File: config.mk
export PLATFORM = ihp-sg13g2
export DESIGN_NAME = spi_master
export DESIGN_NICKNAME = d
export VERILOG_FILES = /design/src/rtl/spi_pkg.sv /design/src/rtl/spi_clk_div.sv /design/src/rtl/spi_master.sv
export SDC_FILE = /design/constraint.sdc
export NUM_CORES = 1
export LEC_CHECK = 0
export BUFFER_PORTS_ARGS = -buffer_cell sg13g2_buf_2
export CORE_MARGIN = 17
export CORE_UTILIZATION = 41
export DETAILED_ROUTE_END_ITERATION = 6
export SYNTH_ARGS = -nofsm -noshare
export SYNTH_HDL_FRONTEND = slang
export SYNTH_SLANG_ARGS = --single-unit
File: constraint.sdc
create_clock -name clock -period 1.3 [get_ports clock]
set_input_delay 0.13 -clock clock [delete_from_list [all_inputs] [get_ports clock]]
set_output_delay 0.13 -clock clock [all_outputs]
set_load 0.05 [all_outputs]
File: src/rtl/spi_pkg.sv
// Shared types and helpers for the SPI master: FSM state encoding, frame width
// and the half-period divider computation.
package spi_pkg;

  localparam int unsigned FrameWidth = 8;

  typedef enum logic [2:0] {
    StIdle,
    StCsSetup,
    StShift,
    StCsHold,
    StCsGap
  } spi_state_e;

  // System clocks per SCK half-period, truncated, never below one.
  function automatic int unsigned calc_half_div(int unsigned clk_hz, int unsigned spi_hz);
    int unsigned div;
    if (spi_hz == 0) begin
      return 1;
    end
    div = clk_hz / (2 * spi_hz);
    return (div < 1) ? 1 : div;
  endfunction

endpackage

File: src/rtl/spi_clk_div.sv
// Enable-gated half-period tick generator; the count restarts from zero whenever
// the enable drops, so the first tick after enabling arrives HalfDiv cycles later.
module spi_clk_div #(
  parameter int unsigned HalfDiv = 1
) (
  input  logic clk_i,
  input  logic rst_i,
  input  logic en_i,
  output logic tick_o
);

  localparam int unsigned CntW = (HalfDiv > 1) ? $clog2(HalfDiv) : 1;
  localparam logic [CntW-1:0] CntMax = CntW'(HalfDiv - 1);

  logic [CntW-1:0] cnt_q, cnt_d;

  assign tick_o = en_i && (cnt_q == CntMax);

  always_comb begin
    cnt_d = cnt_q;
    if (!en_i || tick_o) begin
      cnt_d = '0;
    end else begin
      cnt_d = cnt_q + CntW'(1);
    end
  end

  always_ff @(posedge clk_i) begin
    if (rst_i) begin
      cnt_q <= '0;
    end else begin
      cnt_q <= cnt_d;
    end
  end

endmodule

File: src/rtl/spi_master.sv
// SPI mode-0 master, MSB first, one 8-bit frame per request. Defining
// SPI_MASTER_BURST_EN lets a new byte be accepted in the last CS_HOLD cycle.
module spi_master
  import spi_pkg::*;
#(
  parameter int unsigned CLOCK_FREQUENCY = 27000000,
  parameter int unsigned SPI_FREQUENCY   = 1000000
) (
  input  logic       clock,
  input  logic       reset,
  input  logic [7:0] tx_data,
  input  logic       tx_start,
  output logic       tx_ready,
  output logic [7:0] rx_data,
  output logic       rx_valid,
  output logic       spi_clk,
  output logic       spi_cs,
  output logic       spi_mosi,
  input  logic       spi_miso
);

  localparam int unsigned HalfDiv = calc_half_div(CLOCK_FREQUENCY, SPI_FREQUENCY);
  localparam int unsigned HalfW = $clog2(2 * FrameWidth);
  localparam logic [HalfW-1:0] HalfLast = HalfW'(2 * FrameWidth - 1);

  spi_state_e state_q, state_d;
  logic [FrameWidth-1:0] tx_sh_q, tx_sh_d;
  logic [FrameWidth-1:0] rx_sh_q, rx_sh_d;
  logic [FrameWidth-1:0] rx_data_q, rx_data_d;
  logic [HalfW-1:0] half_q, half_d;
  logic sclk_q, sclk_d;
  logic rx_valid_q, rx_valid_d;
  logic tick;
  logic div_en;
  logic burst_ok;

  assign div_en = (state_q != StIdle);

  spi_clk_div #(
    .HalfDiv(HalfDiv)
  ) u_clk_div (
    .clk_i (clock),
    .rst_i (reset),
    .en_i  (div_en),
    .tick_o(tick)
  );

`ifdef SPI_MASTER_BURST_EN
  assign burst_ok = 1'b1;
`else
  assign burst_ok = 1'b0;
`endif

  always_comb begin
    state_d    = state_q;
    tx_sh_d    = tx_sh_q;
    rx_sh_d    = rx_sh_q;
    rx_data_d  = rx_data_q;
    half_d     = half_q;
    sclk_d     = sclk_q;
    rx_valid_d = 1'b0;
    tx_ready   = 1'b0;

    unique case (state_q)
      StIdle: begin
        tx_ready = 1'b1;
        if (tx_start) begin
          tx_sh_d = tx_data;
          state_d = StCsSetup;
        end
      end
      StCsSetup: begin
        // SHIFT opens with the first rising SCK edge, so capture bit 7 here.
        if (tick) begin
          state_d = StShift;
          sclk_d  = 1'b1;
          half_d  = '0;
          rx_sh_d = {rx_sh_q[FrameWidth-2:0], spi_miso};
        end
      end
      StShift: begin
        if (tick) begin
          if (half_q == HalfLast) begin
            state_d = StCsHold;
          end else begin
            half_d = half_q + HalfW'(1);
            sclk_d = ~sclk_q;
            if (!sclk_q) begin
              rx_sh_d = {rx_sh_q[FrameWidth-2:0], spi_miso};
            end else begin
              tx_sh_d = {tx_sh_q[FrameWidth-2:0], 1'b0};
            end
          end
        end
      end
      StCsHold: begin
        tx_ready = burst_ok && tick;
        if (tick) begin
          rx_data_d  = rx_sh_q;
          rx_valid_d = 1'b1;
          if (burst_ok && tx_start) begin
            tx_sh_d = tx_data;
            state_d = StCsSetup;
          end else begin
            state_d = StCsGap;
          end
        end
      end
      StCsGap: begin
        if (tick) begin
          state_d = StIdle;
        end
      end
      default: begin
        state_d = StIdle;
      end
    endcase
  end

  always_ff @(posedge clock) begin
    if (reset) begin
      state_q    <= StIdle;
      tx_sh_q    <= '0;
      rx_sh_q    <= '0;
      rx_data_q  <= '0;
      half_q     <= '0;
      sclk_q     <= 1'b0;
      rx_valid_q <= 1'b0;
    end else begin
      state_q    <= state_d;
      tx_sh_q    <= tx_sh_d;
      rx_sh_q    <= rx_sh_d;
      rx_data_q  <= rx_data_d;
      half_q     <= half_d;
      sclk_q     <= sclk_d;
      rx_valid_q <= rx_valid_d;
    end
  end

  // The transmit shifter fills with zeros, so MOSI rests low outside a frame.
  assign spi_mosi = tx_sh_q[FrameWidth-1];
  assign spi_clk  = sclk_q;
  assign spi_cs   = !(state_q == StCsSetup || state_q == StShift || state_q == StCsHold);
  assign rx_data  = rx_data_q;
  assign rx_valid = rx_valid_q;

endmodule

After elaboration in Yosys (flattened, before gate mapping)
Index checks and enable logic that the tools add are counted.
- register bits: 37
- bits of input ports: 12
- output and inout port bits: 13
- add/sub/neg operators: 2
- equal/unequal tests: 15
- multiplexer cells: 27
- bitwise gates (word level): 2
- reduce and logical (&&, ||, !) cells: 17
- operators with widths (kind ; count):
    $mux 8 ; 8
    $pmux 8 s2 ; 2
    $mux 3 ; 6
    $ne 2x2->1 const B ; 9
    $pmux 3 s5 ; 1
    $mux 4 ; 3
    $reduce_and 5->1 ; 2
    $add 4x1->4 const B ; 2
    $eq 4x4->1 const B ; 2
    $pmux 4 s2 ; 1
    $eq 3x2->1 const B ; 2
    $reduce_and 6->1 ; 1
    $mux 1 ; 5
    $reduce_and 4->1 ; 1
    $reduce_bool 2->1 ; 2
    $reduce_or 2->1 ; 2
    $eq 3x1->1 const B ; 1
    $eq 3x3->1 const B ; 1
    $logic_not 3->1 ; 1
    $logic_or 1x1->1 ; 3
    $reduce_bool 3->1 ; 1
    $logic_not 1->1 ; 2
    $not 1->1 ; 2
    $pmux 1 s2 ; 1
    2 further kinds ; 2

Logic depth before layout (Yosys ltp)
Gate-level depths: netlist of run 1.
- depth after elaboration: 4
- depth in mapped cells: 6
- mapped depth without buffers: 4

By module
A second synthesis of run 1 with hierarchy kept.
- cell total of the unflattened synthesis: 196
- area, all modules: 3445.5 sq um
- modules (own cells, without submodules) (module ; times used ; cells an instance ; area an instance (sq um) ; sequential area each (sq um)):
    spi_master ; 1 ; 172 ; 3050.0 ; 1616.6
    spi_clk_div ; 1 ; 24 ; 395.5 ; 196.0

Least setup slack after synthesis of run 1
Ideal clock, no wire load.
- path type: register to register
- start: register state_q[0]
- end: register tx_sh_q[1]
- setup time: 0.122 ns
- arrival: 0.910 ns
- slack: 0.269 ns
- cell stages (with the launch flop): 7
- path buffers: 2
- clock period less this slack: 1.031 ns
- path through: dfrbpq_1 -> buf_4 -> nor3_2 -> buf_2 -> nand2b_1 -> a21oi_1 -> mux2_1
- cells in the longest elaborated chain, start to end: 4
- elaborated cells on any way between the ends: 11
- those cells by class: eq/ne: 5; mux: 1; reduce/logical: 5
- RTL lines (what ; RTL line ; text):
    start, declared ; spi_master.sv:26 ; spi_state_e state_q, state_d;
    start signal, assigned ; spi_master.sv:122 ; state_q <= StIdle;
    start signal, assigned ; spi_master.sv:130 ; state_q <= state_d;
    $reduce_bool 3->1 ; spi_master.sv:37 ; assign div_en = (state_q != StIdle);
    $logic_and 1x1->1 ; spi_clk_div.sv:17 ; assign tick_o = en_i && (cnt_q == CntMax);
    $ne 2x2->1 (no source line) ; -- ;
    $reduce_and 5->1 (no source line) ; -- ;
    end signal, assigned ; spi_master.sv:131 ; tx_sh_q <= tx_sh_d;
    end, declared ; spi_master.sv:27 ; logic [FrameWidth-1:0] tx_sh_q, tx_sh_d;
Parallel ways exist; a longest one is shown, timed or not.
A chain may end at the register's enable or synchronous reset.

Worst setup path in the final report of run 1
- start: register state_q[1]
- end: register rx_sh_q[2]
- cells in the longest elaborated chain, start to end: 4
- elaborated cells on any way between the ends: 11
- those cells by class: eq/ne: 6; mux: 1; reduce/logical: 4
- RTL lines (what ; RTL line ; text):
    $reduce_bool 3->1 ; spi_master.sv:37 ;
    $logic_and 1x1->1 ; spi_clk_div.sv:17 ;
    $ne 2x2->1 (no source line) ; -- ;
    $reduce_and 5->1 (no source line) ; -- ;
    end signal, assigned ; spi_master.sv:132 ; rx_sh_q <= rx_sh_d;
    end, declared ; spi_master.sv:28 ; logic [FrameWidth-1:0] rx_sh_q, rx_sh_d;
Parallel ways exist; a longest one is shown, timed or not.

==> insert_results.sql, run 1 <==
INSERT INTO impl_metrics (metric_group, metric, value, unit) VALUES
('route', 'route.final.wire_length', '5400', 'µm'),
('synth', 'synthCells', '204', ''),
('finish', 'fin_nets', '293', ''),
('sta', 'pins_over_their_fanout_limit', '0', ''),
('placed_design', 'place_ws', '0.142', 'ns'),
('pwr', 'worst_ir_drop_vdd', '0.00443', 'V'),
('worst_hold_path', 'hp-class', 'in -> reg', ''),
('critical_path', 'worst_path_dominant_cell_family', 'simple AND/OR/NAND/NOR gates', ''),
('synth', 'synthFlopType', 'dfrbpq_1', ''),
('critical_path', 'timing.critical_path.cells', 'nor2b_1 -> nand3b_1 -> a21oi_2 -> mux2_1', ''),
('critical_path', 'critical_path.max_fanout', '8', ''),
('global_route', 'overall_track_demand_over_capacity_in_global_routing', '0.0502', ''),
('route', 'dr.pass1.iters', '4', ''),
('sta', 'tightest_slew', '0.283', 'ns'),
('synth', 'netlist_top_cells_area', 'dfrbpq_1 (51%), mux2_1 (8.7%), nor2b_1 (5.6%), nand2b_1 (5.4%), a21oi_1 (4.6%)', ''),
('pwr', 'power_leakage', '278', 'nW'),
('clocking', 'cts-root-buf', 'buf_4', ''),
('finish', 'flow.area_growth_from_synthesis', '17.5', '%'),
('sta', 'min_period', '1.17', 'ns'),
('route', 'drt-initial-drc-count', '56', ''),
('route', 'routed_wire_length_per_instance', '19.1', 'µm'),
('critical_path', 'cp.arrival', '1.28', 'ns'),
('sta', 'finalSetupTns', '0', 'ns'),
('clocking', 'worst_setup_hold_path_clk_slew', '0.04', 'ns'),
('flow_run', 'max_cap_violations', '0', ''),
('synth', 'yosys_register_bits', '37', ''),
('floorplan', 'die_area', '16200', 'µm²'),
('synth', 'seq_area_frac_synth', '0.509', ''),
('placed_design', 'globalplace.congestion', '0.471', ''),
('placed_design', 'placed_area', '4040', 'µm²'),
('floorplan', 'die_boundary_width', '127', 'µm'),
('floorplan', 'floorplan.initialDensity', '0.424', ''),
('sta', 'finalCritPeriodShare', '0.900', ''),
('clocking', 'postCtsSetupBuffers', '0', ''),
('synth', 'mapped_cell_area', '3560', 'µm²'),
('clocking', 'ctsLongestPathBuffers', '2', ''),
('floorplan', 'pin_count', '25', ''),
('pwr', 'seq_power_share', '0.710', ''),
('sta', 'timing.final.hold_violations', '0', ''),
('sta', 'max-slew-margin-rel', '0.887', ''),
('pwr', 'sw_frac_of_total', '0.151', ''),
('sta', 'finalClockSkew', '0.00345', 'ns'),
('critical_path', 'cp_slowest_stage_delay', '0.27', 'ns'),
('finish', 'fraction_of_layout_instances_using_a_drive_strength_above_1', '0.149', ''),
('run_status', 'run_status', 'finished, final reports clean', ''),
('critical_path', 'timing.setup.critical_path_class', 'reg -> reg', ''),
('floorplan', 'fp-row-count', '24', ''),
('pwr', 'power.clock.fraction', '0.235', ''),
('finish', 'design_area', '4180', 'µm²'),
('floorplan', 'die_y', '127', 'µm'),
('pwr', 'net-switching-power', '0.000333', 'W'),
('clocking', 'cts_resized', '0', ''),
('sta', 'finalSetupViolations', '0', ''),
('sta', 'rsz0062_at_grt', 'no', ''),
('clocking', 'number_of_buffers_created_by_cts', '9', ''),
('route', 'wl_metal3', '2250', 'µm'),
('pwr', 'combinationalPowerShare', '0.054', ''),
('finish', 'inserted_diodes', '0', ''),
('clocking', 'tritoncts', 'built', ''),
('pwr', 'total_power', '0.00221', 'W'),
('critical_path', 'endpoint_kind', 'register', ''),
('route', 'dr_top_layer', 'Metal4', ''),
('placed_design', 'placement.io_buffers', '24', ''),
('synth', 'synth_largest_area_cell', 'dfrbpq_1', ''),
('critical_path', 'regToRegSetupSlack', '0.13', 'ns'),
('floorplan', 'core_region_area', '8400', 'µm²'),
('pwr', 'power_density', '528', 'nW/µm²'),
('synth', 'ys.warnings.count', '1', ''),
('sta', 'max_freq', '0.855', 'GHz'),
('route', 'metal4RoutedLength', '7', 'µm'),
('clocking', 'cts-hold-fix-buffers', '0', '');
[worst register-to-register path, stage delays in order (launching register included)]
cell      delay (ns)
dfrbpq_1        0.27
nor2b_1         0.20
nand3b_1        0.13
a21oi_2         0.23
mux2_1          0.22
[synthesized netlist by cell type (2+ instances only)]
library cell,count
inv_1,5
nand2_1,19
a22oi_1,2
nor4_1,3
nand2b_2,2
nand3_1,7
nand2b_1,21
buf_8,2
dfrbpq_1,37
nand3b_1,3
nor4_2,2
a21oi_2,2
nor3_1,6
mux2_1,17
or2_1,2
o21ai_1,4
a21oi_1,18
nor2_1,8
nor2b_1,22
xnor2_1,3
buf_4,2
buf_1,6
[worst paths after layout]
path	start	endpoint	depth (start not counted)
worst max register to register	state_q[1]	rx_sh_q[2]	4
worst max-delay path	state_q[1]	rx_sh_q[2]	4
worst min register to register	rx_sh_q[5]	rx_data[5]	2
worst min-delay path	spi_miso	rx_sh_q[0]	3
[flip-flops by register name, summed over array words and instances, names as in the netlist]
name,cells
u_clk_div.cnt_q,4
spi_clk,1
rx_sh_q,8
state_q,3
half_q,4
rx_data,8
tx_sh_q,8
rx_valid,1
[power by group through the flow]
stage / Sequential (W) / Clock (W) / Combinational (W)
after floorplan: 0.00158 / 0 / 0.0000909
after global placement: 0.00159 / 0 / 0.000119
after detailed placement: 0.00159 / 0 / 0.000119
after CTS: 0.00157 / 0.000545 / 0.000120
after global routing: 0.00157 / 0.000590 / 0.000134
final: 0.00157 / 0.000520 / 0.000120
[routing by layer]
layer | vias to the layer above | GRT usage
Metal2 | 622 | 0.126
Metal5 | - | 0
Metal3 | 2 | 0.0799
Metal4 | 0 | 0
Metal1 | 834 | -
[cells by family after synthesis]
group                     Yosys count  synth area share
and+or+nand+nor                   101             0.264
DFF                                37             0.509
AOI/OAI and AO/OA                  28            0.0780
muxes                              17            0.0866
buffers and inverters              16            0.0438
xor gates and xnor gates            4            0.0163
other                               1           0.00204
[final cells by class]
cell class | instances | area (µm²)
multi-input combinational | 150 | 1580
timing repair buffer | 41 | 343
fill | 500 | 4220
sequential | 37 | 1810
clock inverter | 3 | 16.3
tie | 37 | 269
clock buffer | 9 | 131
inverter | 5 | 27.2
[layout by cell type (no fill, tap or decap), types with 6 or more instances in the layout]
cell / instances
dfrbpq_1: 37
tiehi: 37
buf_2: 25
nor2b_1: 22
nand2b_1: 21
nand2_1: 19
a21oi_1: 18
mux2_1: 17
buf_1: 16
buf_4: 9
nor2_1: 8
inv_1: 8
nand3_1: 7
nor3_1: 6
[through the flow]
stage	std cells	util	hold WS, ns
2_1_floorplan	240	-	0.271
3_3_place_gp	270	0.480	0.279
3_5_place_dp	270	0.480	0.286
4_1_cts	282	0.498	0.156
5_1_grt	282	0.498	0.149
6_report	282	0.498	0.164
No activity file was read; power rests on OpenSTA's default activity.
==> run 2, diff against run 1 <==
CAP_MARGIN = 10   (was default)
PLACE_DENSITY_LB_ADDON = 0.1   (was default)
==> run 2 against run 1 <==
Effect of this change: clock skew up 0.0018 ns; sequential share of layout area about the same; clock power down 1%; critical path type unchanged; largest power group unchanged; die area unchanged; total power is 0.26% lower; wire length up 0.37%; utilization about the same; non-clock buffer count decreased by 1; flip-flop and latch count unchanged; worst setup slack better by 0.0093 ns.
==> insert_results.sql, run 2 (same netlist as run 1, synthesis figures left out) <==
INSERT INTO impl_metrics (metric_group, metric, value, unit) VALUES
('run_status', 'run_status', 'finished, final reports clean', ''),
('pwr', 'combinationalPowerShare', '0.055', ''),
('clocking', 'postCtsSetupBuffers', '0', ''),
('flow_run', 'max_cap_violations', '0', ''),
('floorplan', 'n_tap_cell', '0', ''),
('critical_path', 'regToRegStartpoint', 'state_q[0]', ''),
('sta', 'pins_over_their_fanout_limit', '0', ''),
('route', 'ant_nets', '0', ''),
('sta', 'max-slew-margin-rel', '0.864', ''),
('critical_path', 'critical_path.startpoint', 'state_q[0]', ''),
('pwr', 'power.clock.fraction', '0.233', ''),
('pwr', 'seq_power_share', '0.712', ''),
('pwr', 'worst_ir_drop_vdd', '0.00247', 'V'),
('pwr', 'power_leakage', '274', 'nW'),
('pwr', 'power_density', '526', 'nW/µm²'),
('route', 'route.final.wire_length', '5420', 'µm'),
('global_route', 'initial_antenna_violation_count', '0', ''),
('critical_path', 'regToRegSetupSlack', '0.14', 'ns'),
('floorplan', 'die_area', '16200', 'µm²'),
('critical_path', 'critPathRequiredTime', '1.41', 'ns'),
('clocking', 'number_of_buffers_created_by_cts', '9', ''),
('critical_path', 'worst_r2r_endpoint', 'half_q[1]', ''),
('floorplan', 'die_boundary_width', '127', 'µm'),
('global_route', 'overall_track_demand_over_capacity_in_global_routing', '0.0503', ''),
('global_route', 'maximum_number_of_pins_on_one_net_before_global_route_repair', '9', ''),
('clocking', 'tritoncts', 'built', ''),
('clocking', 'cts-hold-fix-buffers', '0', ''),
('floorplan', 'pin_count', '25', ''),
('critical_path', 'endpoint_kind', 'register', ''),
('clocking', 'worst_skew_pair.late_latency', '0.22', 'ns'),
('critical_path', 'timing.critical_path.cells', 'buf_1 -> nand2b_1 -> nor4_1 -> nor3_1 -> mux2_1', ''),
('sta', 'hold_ws', '0.167', 'ns'),
('critical_path', 'cp_slowest_stage_delay', '0.30', 'ns'),
('finish', 'layout.filler_cells', '518', ''),
('route', 'vias_per_cell', '5.15', ''),
('route', 'dr.pass1.iters', '4', ''),
('floorplan', 'die_y', '127', 'µm'),
('sta', 'finalSetupTns', '0', 'ns'),
('clocking', 'ctsLongestPathBuffers', '2', ''),
('clocking', 'worst_setup_hold_path_clk_slew', '0.04', 'ns'),
('critical_path', 'worstSetupStartpointType', 'register', ''),
('placed_design', 'globalplace.congestion', '0.467', ''),
('sta', 'timing.final.hold_violations', '0', ''),
('critical_path', 'timing.setup.critical_path_class', 'reg -> reg', ''),
('floorplan', 'fp-row-count', '24', ''),
('sta', 'max_freq', '0.862', 'GHz'),
('finish', 'post_layout_nonfiller_instances', '281', ''),
('sta', 'rsz0062_at_grt', 'no', ''),
('finish', 'inserted_diodes', '0', ''),
('finish', 'layout.cells.most_common_list', 'dfrbpq_1 (37), tiehi (37), buf_2 (31)', ''),
('clocking', 'cts.sinks', '37', ''),
('route', 'via_count', '1446', ''),
('finish', 'fin_nets', '292', ''),
('sta', 'finalClockSkew', '0.00521', 'ns'),
('clocking', 'h-tree-depth', '3', ''),
('route', 'routed_wire_length_per_instance', '19.3', 'µm'),
('critical_path', 'critical_path.max_fanout', '8', ''),
('route', 'drcViolationCount', '0', ''),
('placed_design', 'numPlacedInstances', '269', ''),
('sta', 'tightest_slew', '0.341', 'ns'),
('placed_design', 'dp_hpwl', '4190', 'µm'),
('global_route', 'grt_pass1_wl', '8830', 'µm'),
('sta', 'finalSetupViolations', '0', ''),
('finish', 'flow.area_growth_from_synthesis', '17.6', '%'),
('global_route', 'vias_in_the_first_global_route', '1554', ''),
('critical_path', 'critPathCapture', 'half_q[1]', ''),
('finish', 'fraction_of_layout_instances_using_a_drive_strength_above_1', '0.171', ''),
('floorplan', 'floorplan.initialDensity', '0.424', ''),
('global_route', 'globalRoute.totalOverflow', '0', ''),
('pwr', 'net-switching-power', '0.000326', 'W'),
('worst_hold_path', 'hp-class', 'in -> reg', ''),
('sta', 'finalCritPeriodShare', '0.893', ''),
('critical_path', 'critical-path-slowest-cell', 'nor4_1', ''),
('sta', 'min_period', '1.16', 'ns'),
('route', 'drt-initial-drc-count', '46', ''),
('placed_design', 'placement.io_buffers', '24', ''),
('critical_path', 'ff2ff_path_depth', '5', ''),
('clocking', 'cts-root-buf', 'buf_4', ''),
('critical_path', 'cp.arrival', '1.27', 'ns'),
('floorplan', 'core_region_area', '8400', 'µm²'),
('pwr', 'sw_frac_of_total', '0.148', ''),
('pwr', 'intPower', '0.00188', 'W'),
('sta', 'timing_max_transition_violations_final', '0', '');
==> run 2: cell types whose count changed in the layout (fill, tap and decap cells not counted) <==
cell   change
buf_1      -7
buf_2      +6
==> run 2: final cells by class <==
cell class | instances | area (µm²) | area share
Sequential cell | 37 | 1810 | 0.433
Multi-Input combinational cell | 150 | 1580 | 0.378
Timing Repair Buffer | 40 | 347 | 0.0828
Tie cell | 37 | 269 | 0.0642
Clock buffer | 9 | 131 | 0.0312
Inverter | 5 | 27.2 | 0.00650
Clock inverter | 3 | 16.3 | 0.00390
==> run 2: power groups by stage <==
| stage | registers (W) | logic (W) | clock network [W] |
|---|---|---|---|
| 2_1_floorplan | 0.00158 | 0.0000909 | 0 |
| 3_3_place_gp | 0.00159 | 0.000119 | 0 |
| 3_5_place_dp | 0.00159 | 0.000120 | 0 |
| 4_1_cts | 0.00157 | 0.000121 | 0.000538 |
| 5_1_grt | 0.00157 | 0.000135 | 0.000588 |
| 6_report | 0.00157 | 0.000120 | 0.000513 |
==> run 2: how the worst min path moves through the flow <==
stage / start / endpoint / slack, ns / cells after the start
6_report: spi_miso / rx_sh_q[0] / 0.17 / 3
5_1_grt: spi_miso / rx_sh_q[0] / 0.15 / 3
4_1_cts: spi_miso / rx_sh_q[0] / 0.16 / 3
3_5_place_dp: rx_sh_q[2] / rx_data[2] / 0.28 / 2
3_3_place_gp: rx_sh_q[4] / rx_data[4] / 0.29 / 2
2_1_floorplan: rx_sh_q[0] / rx_data[0] / 0.27 / 2
==> run 2: layer usage <==
| metal | routed length [µm] | GRT usage | vias up | part of all wire |
|---|---|---|---|---|
| Metal5 | 0 | 0 | - | 0 |
| Metal4 | 20 | 0 | 0 | 0.0037 |
| Metal3 | 2360 | 0.0799 | 4 | 0.44 |
| Metal2 | 3040 | 0.127 | 607 | 0.56 |
| Metal1 | - | - | 835 | - |
==> run 2: repair_timing <==
action                                  in CTS  in global routing
hold endpoints to repair                     0                  0
gates resized for setup                      0                  1
endpoints found under the setup margin       0                  1
==> run 2: worst max-delay path: cells and delay by family (launching register included) <==
family	cells	cell delay [ns]
simple gates	3	0.51
buf+inv	1	0.13
flops	1	0.27
mux	1	0.13
==> run 2: through the flow <==
stage               utilization  power, W  setup WS, ns  area [µm²]
global placement          0.480   0.00171         0.159        4040
floorplan                     -   0.00168         0.269        3820
global route              0.498   0.00229        0.0347        4190
CTS                       0.498   0.00223        0.0879        4180
detailed placement        0.480   0.00171         0.165        4040
finish                    0.498   0.00220         0.140        4190
==> run 3, diff against run 2 <==
SYNTH_HIERARCHICAL = 1   (was default)
==> run 3 against run 2 <==
Effect of this change: hold slack worse by 0.090 ns; critical path depth is 3 higher; clock power is 11% higher; synthesized cell count is 3.9% lower; die area is 2.4% lower; utilization is 3.1 points higher; wire length is 2.0% lower; via count is 1.0% higher; global-route usage hardly changed; highest routed layer unchanged.
==> insert_results.sql, run 3 <==
INSERT INTO impl_metrics (metric_group, metric, value, unit) VALUES
('floorplan', 'fp-row-count', '23', ''),
('finish', 'fin_nets', '293', ''),
('critical_path', 'critPathRequiredTime', '1.41', 'ns'),
('global_route', 'vias_in_the_first_global_route', '1546', ''),
('sta', 'pins_over_their_fanout_limit', '0', ''),
('clocking', 'number_of_buffers_created_by_cts', '9', ''),
('placed_design', 'dp_hpwl', '4020', 'µm'),
('sta', 'finalSetupTns', '0', 'ns'),
('global_route', 'grt_pass1_wl', '8800', 'µm'),
('placed_design', 'globalplace.congestion', '0.454', ''),
('finish', 'layout.filler_cells', '473', ''),
('floorplan', 'floorplan.initialDensity', '0.435', ''),
('synth', 'netlist-cell-type-count', '31', ''),
('clocking', 'worst_setup_hold_path_clk_slew', '0.04', 'ns'),
('global_route', 'globalRoutemetal4Util', '0', ''),
('synth', 'yosysTopAreaCellShare', '0.526', ''),
('floorplan', 'die_area', '15800', 'µm²'),
('synth', 'synth.top_cells.by_count', 'dfrbpq_1 (37), nand2_1 (28), a21oi_1 (23)', ''),
('floorplan', 'die_y', '126', 'µm'),
('global_route', 'maximum_number_of_pins_on_one_net_before_global_route_repair', '9', ''),
('sta', 'min_period', '1.21', 'ns'),
('clocking', 'cts.sinks', '37', ''),
('sta', 'rsz0062_at_grt', 'yes', ''),
('placed_design', 'numPlacedInstances', '266', ''),
('global_route', 'top_usage_layer', 'Metal2', ''),
('sta', 'hold_ws', '0.0765', 'ns'),
('worst_hold_path', 'hp-class', 'in -> reg', ''),
('pwr', 'power_density', '542', 'nW/µm²'),
('floorplan', 'n_tap_cell', '0', ''),
('route', 'dr.pass1.iters', '4', ''),
('clocking', 'ctsLongestPathBuffers', '2', ''),
('sta', 'timing.final.hold_violations', '0', ''),
('floorplan', 'pin_count', '25', ''),
('finish', 'register_area', '1820', 'µm²'),
('critical_path', 'timing.setup.critical_path_class', 'reg -> reg', ''),
('synth', 'synth_largest_area_cell', 'dfrbpq_1', ''),
('global_route', 'gr_metal2_demand_resource', '0.132', ''),
('pwr', 'total_power', '0.00227', 'W'),
('route', 'ant_nets', '0', ''),
('global_route', 'globalRoutemetal3Util', '0.0776', ''),
('sta', 'finalSetupViolations', '0', ''),
('critical_path', 'worstSetupStartpointType', 'register', ''),
('critical_path', 'cp.arrival', '1.32', 'ns'),
('flow_run', 'max_cap_violations', '0', ''),
('synth', 'yosys_register_bits', '37', ''),
('synth', 'netlist_top_cells_area', 'dfrbpq_1 (53%), mux2_1 (8.4%), a21oi_1 (6.1%), nand2_1 (5.9%), nor2b_1 (3.9%)', ''),
('sta', 'finalCritPeriodShare', '0.934', ''),
('route', 'vias_per_cell', '5.11', ''),
('global_route', 'overall_track_demand_over_capacity_in_global_routing', '0.0507', ''),
('route', 'route.final.wire_length', '5310', 'µm'),
('synth', 'ys.warnings.count', '4', ''),
('sta', 'timing_max_transition_violations_final', '0', ''),
('sta', 'max_freq', '0.824', 'GHz'),
('finish', 'layout.core_utilization', '0.530', ''),
('clocking', 'cts-root-buf', 'buf_4', ''),
('sta', 'tightest_slew', '0.182', 'ns'),
('finish', 'layout_commonest_cell', 'tiehi', ''),
('pwr', 'worst_ir_drop_vdd', '0.00343', 'V'),
('route', 'drcViolationCount', '0', ''),
('global_route', 'globalRoute.totalOverflow', '0', ''),
('synth', 'synthFlopType', 'dfrbpq_1', ''),
('synth', 'synthesis.area_per_instance', '17.6', 'µm²'),
('synth', 'synthMostInstantiatedCell', 'dfrbpq_1', ''),
('global_route', 'initial_antenna_violation_count', '0', ''),
('placed_design', 'placement.io_buffers', '24', ''),
('finish', 'post_layout_nonfiller_instances', '286', ''),
('critical_path', 'endpoint_kind', 'register', ''),
('pwr', 'power_leakage', '248', 'nW'),
('synth', 'seq_area_frac_synth', '0.526', ''),
('route', 'routed_wire_length_per_instance', '18.6', 'µm'),
('sta', 'finalClockSkew', '0.00534', 'ns'),
('finish', 'inserted_diodes', '0', ''),
('sta', 'max-slew-margin-rel', '0.927', ''),
('finish', 'layout.cells.most_common_list', 'tiehi (37), dfrbpq_1 (34), buf_2 (30)', ''),
('clocking', 'worst_skew_pair.late_latency', '0.23', 'ns'),
('run_status', 'run_status', 'finished, final reports clean', ''),
('finish', 'multiInputGateArea', '1460', 'µm²'),
('critical_path', 'critical_path.max_fanout', '8', ''),
('floorplan', 'die_boundary_width', '126', 'µm'),
('synth', 'synthCells', '196', ''),
('finish', 'flow.area_growth_from_synthesis', '21.9', '%'),
('clocking', 'cts-hold-fix-buffers', '0', ''),
('synth', 'mapped_cell_area', '3450', 'µm²'),
('clocking', 'tritoncts', 'built', ''),
('route', 'drt-initial-drc-count', '66', ''),
('floorplan', 'core_region_area', '7930', 'µm²'),
('clocking', 'h-tree-depth', '3', ''),
('finish', 'fraction_of_layout_instances_using_a_drive_strength_above_1', '0.199', ''),
('route', 'via_count', '1461', '');
-- run 3: through the flow --
stage	worst slack, ns	instance area [µm²]
after global routing	-0.00609	4200
after floorplan	0.00217	3720
final	0.0861	4200
after global placement	0.0138	3960
after detailed placement	0.00120	3960
after CTS	0.0427	4160
-- run 3: worst paths after layout --
path	to	slack [ns]	cells past startpoint	startpoint
worst max-delay path	rx_sh_q[2]	0.09	8	u_clk_div/cnt_q[2]
worst min-delay path	tx_sh_q[0]	0.08	3	tx_data[0]
worst max register to register	rx_sh_q[2]	0.09	8	u_clk_div/cnt_q[2]
worst min register to register	rx_data[5]	0.29	2	rx_sh_q[5]
-- run 3: timing repair --
item                       CTS  global route
setup buffers                2             2
pin swaps                    1             3
setup endpoints to repair    5            22
gates resized for setup      1             9
-- run 3: power breakdown --
group / internal, W / switching [W] / total [W]
Clock: 0.000295 / 0.000272 / 0.000567
Sequential: 0.00156 / 0.00000645 / 0.00157
Combinational: 0.0000624 / 0.0000764 / 0.000139
Total: 0.00192 / 0.000355 / 0.00227
-- run 3: layout make-up --
| class | instances | area share |
|---|---|---|
| Inverter | 7 | 0.00951 |
| Timing Repair Buffer | 48 | 0.103 |
| Clock inverter | 3 | 0.00389 |
| Sequential cell | 37 | 0.433 |
| Clock buffer | 13 | 0.0380 |
| Tie cell | 37 | 0.0640 |
| Multi-Input combinational cell | 141 | 0.348 |
-- run 3: cells by family (layout without fill, tap and decap cells) --
logic type | count (synthesis) | after routing | synth area share
buf+inv | 16 | 71 | 0.0532
xor+xnor | 3 | 3 | 0.0126
flops | 37 | 37 | 0.526
other cells | 2 | 37 | 0.00421
mux | 16 | 16 | 0.0843
simple gates | 90 | 90 | 0.231
compound gates | 32 | 32 | 0.0890
-- run 3: worst max-delay path: stages (launching register included) --
cell and delay, ns:
dfrbpq_2 0.20, nor2b_2 0.11, and3_2 0.16, buf_1 0.08
nor2b_2 0.11, nand2b_2 0.08, a21oi_2 0.09, buf_8 0.11
mux2_1 0.16
-- run 3: layer usage --
layer,vias to the layer above,wire (µm)
Metal5,-,0
Metal2,633,3010
Metal3,6,2280
Metal4,0,20
Metal1,822,-
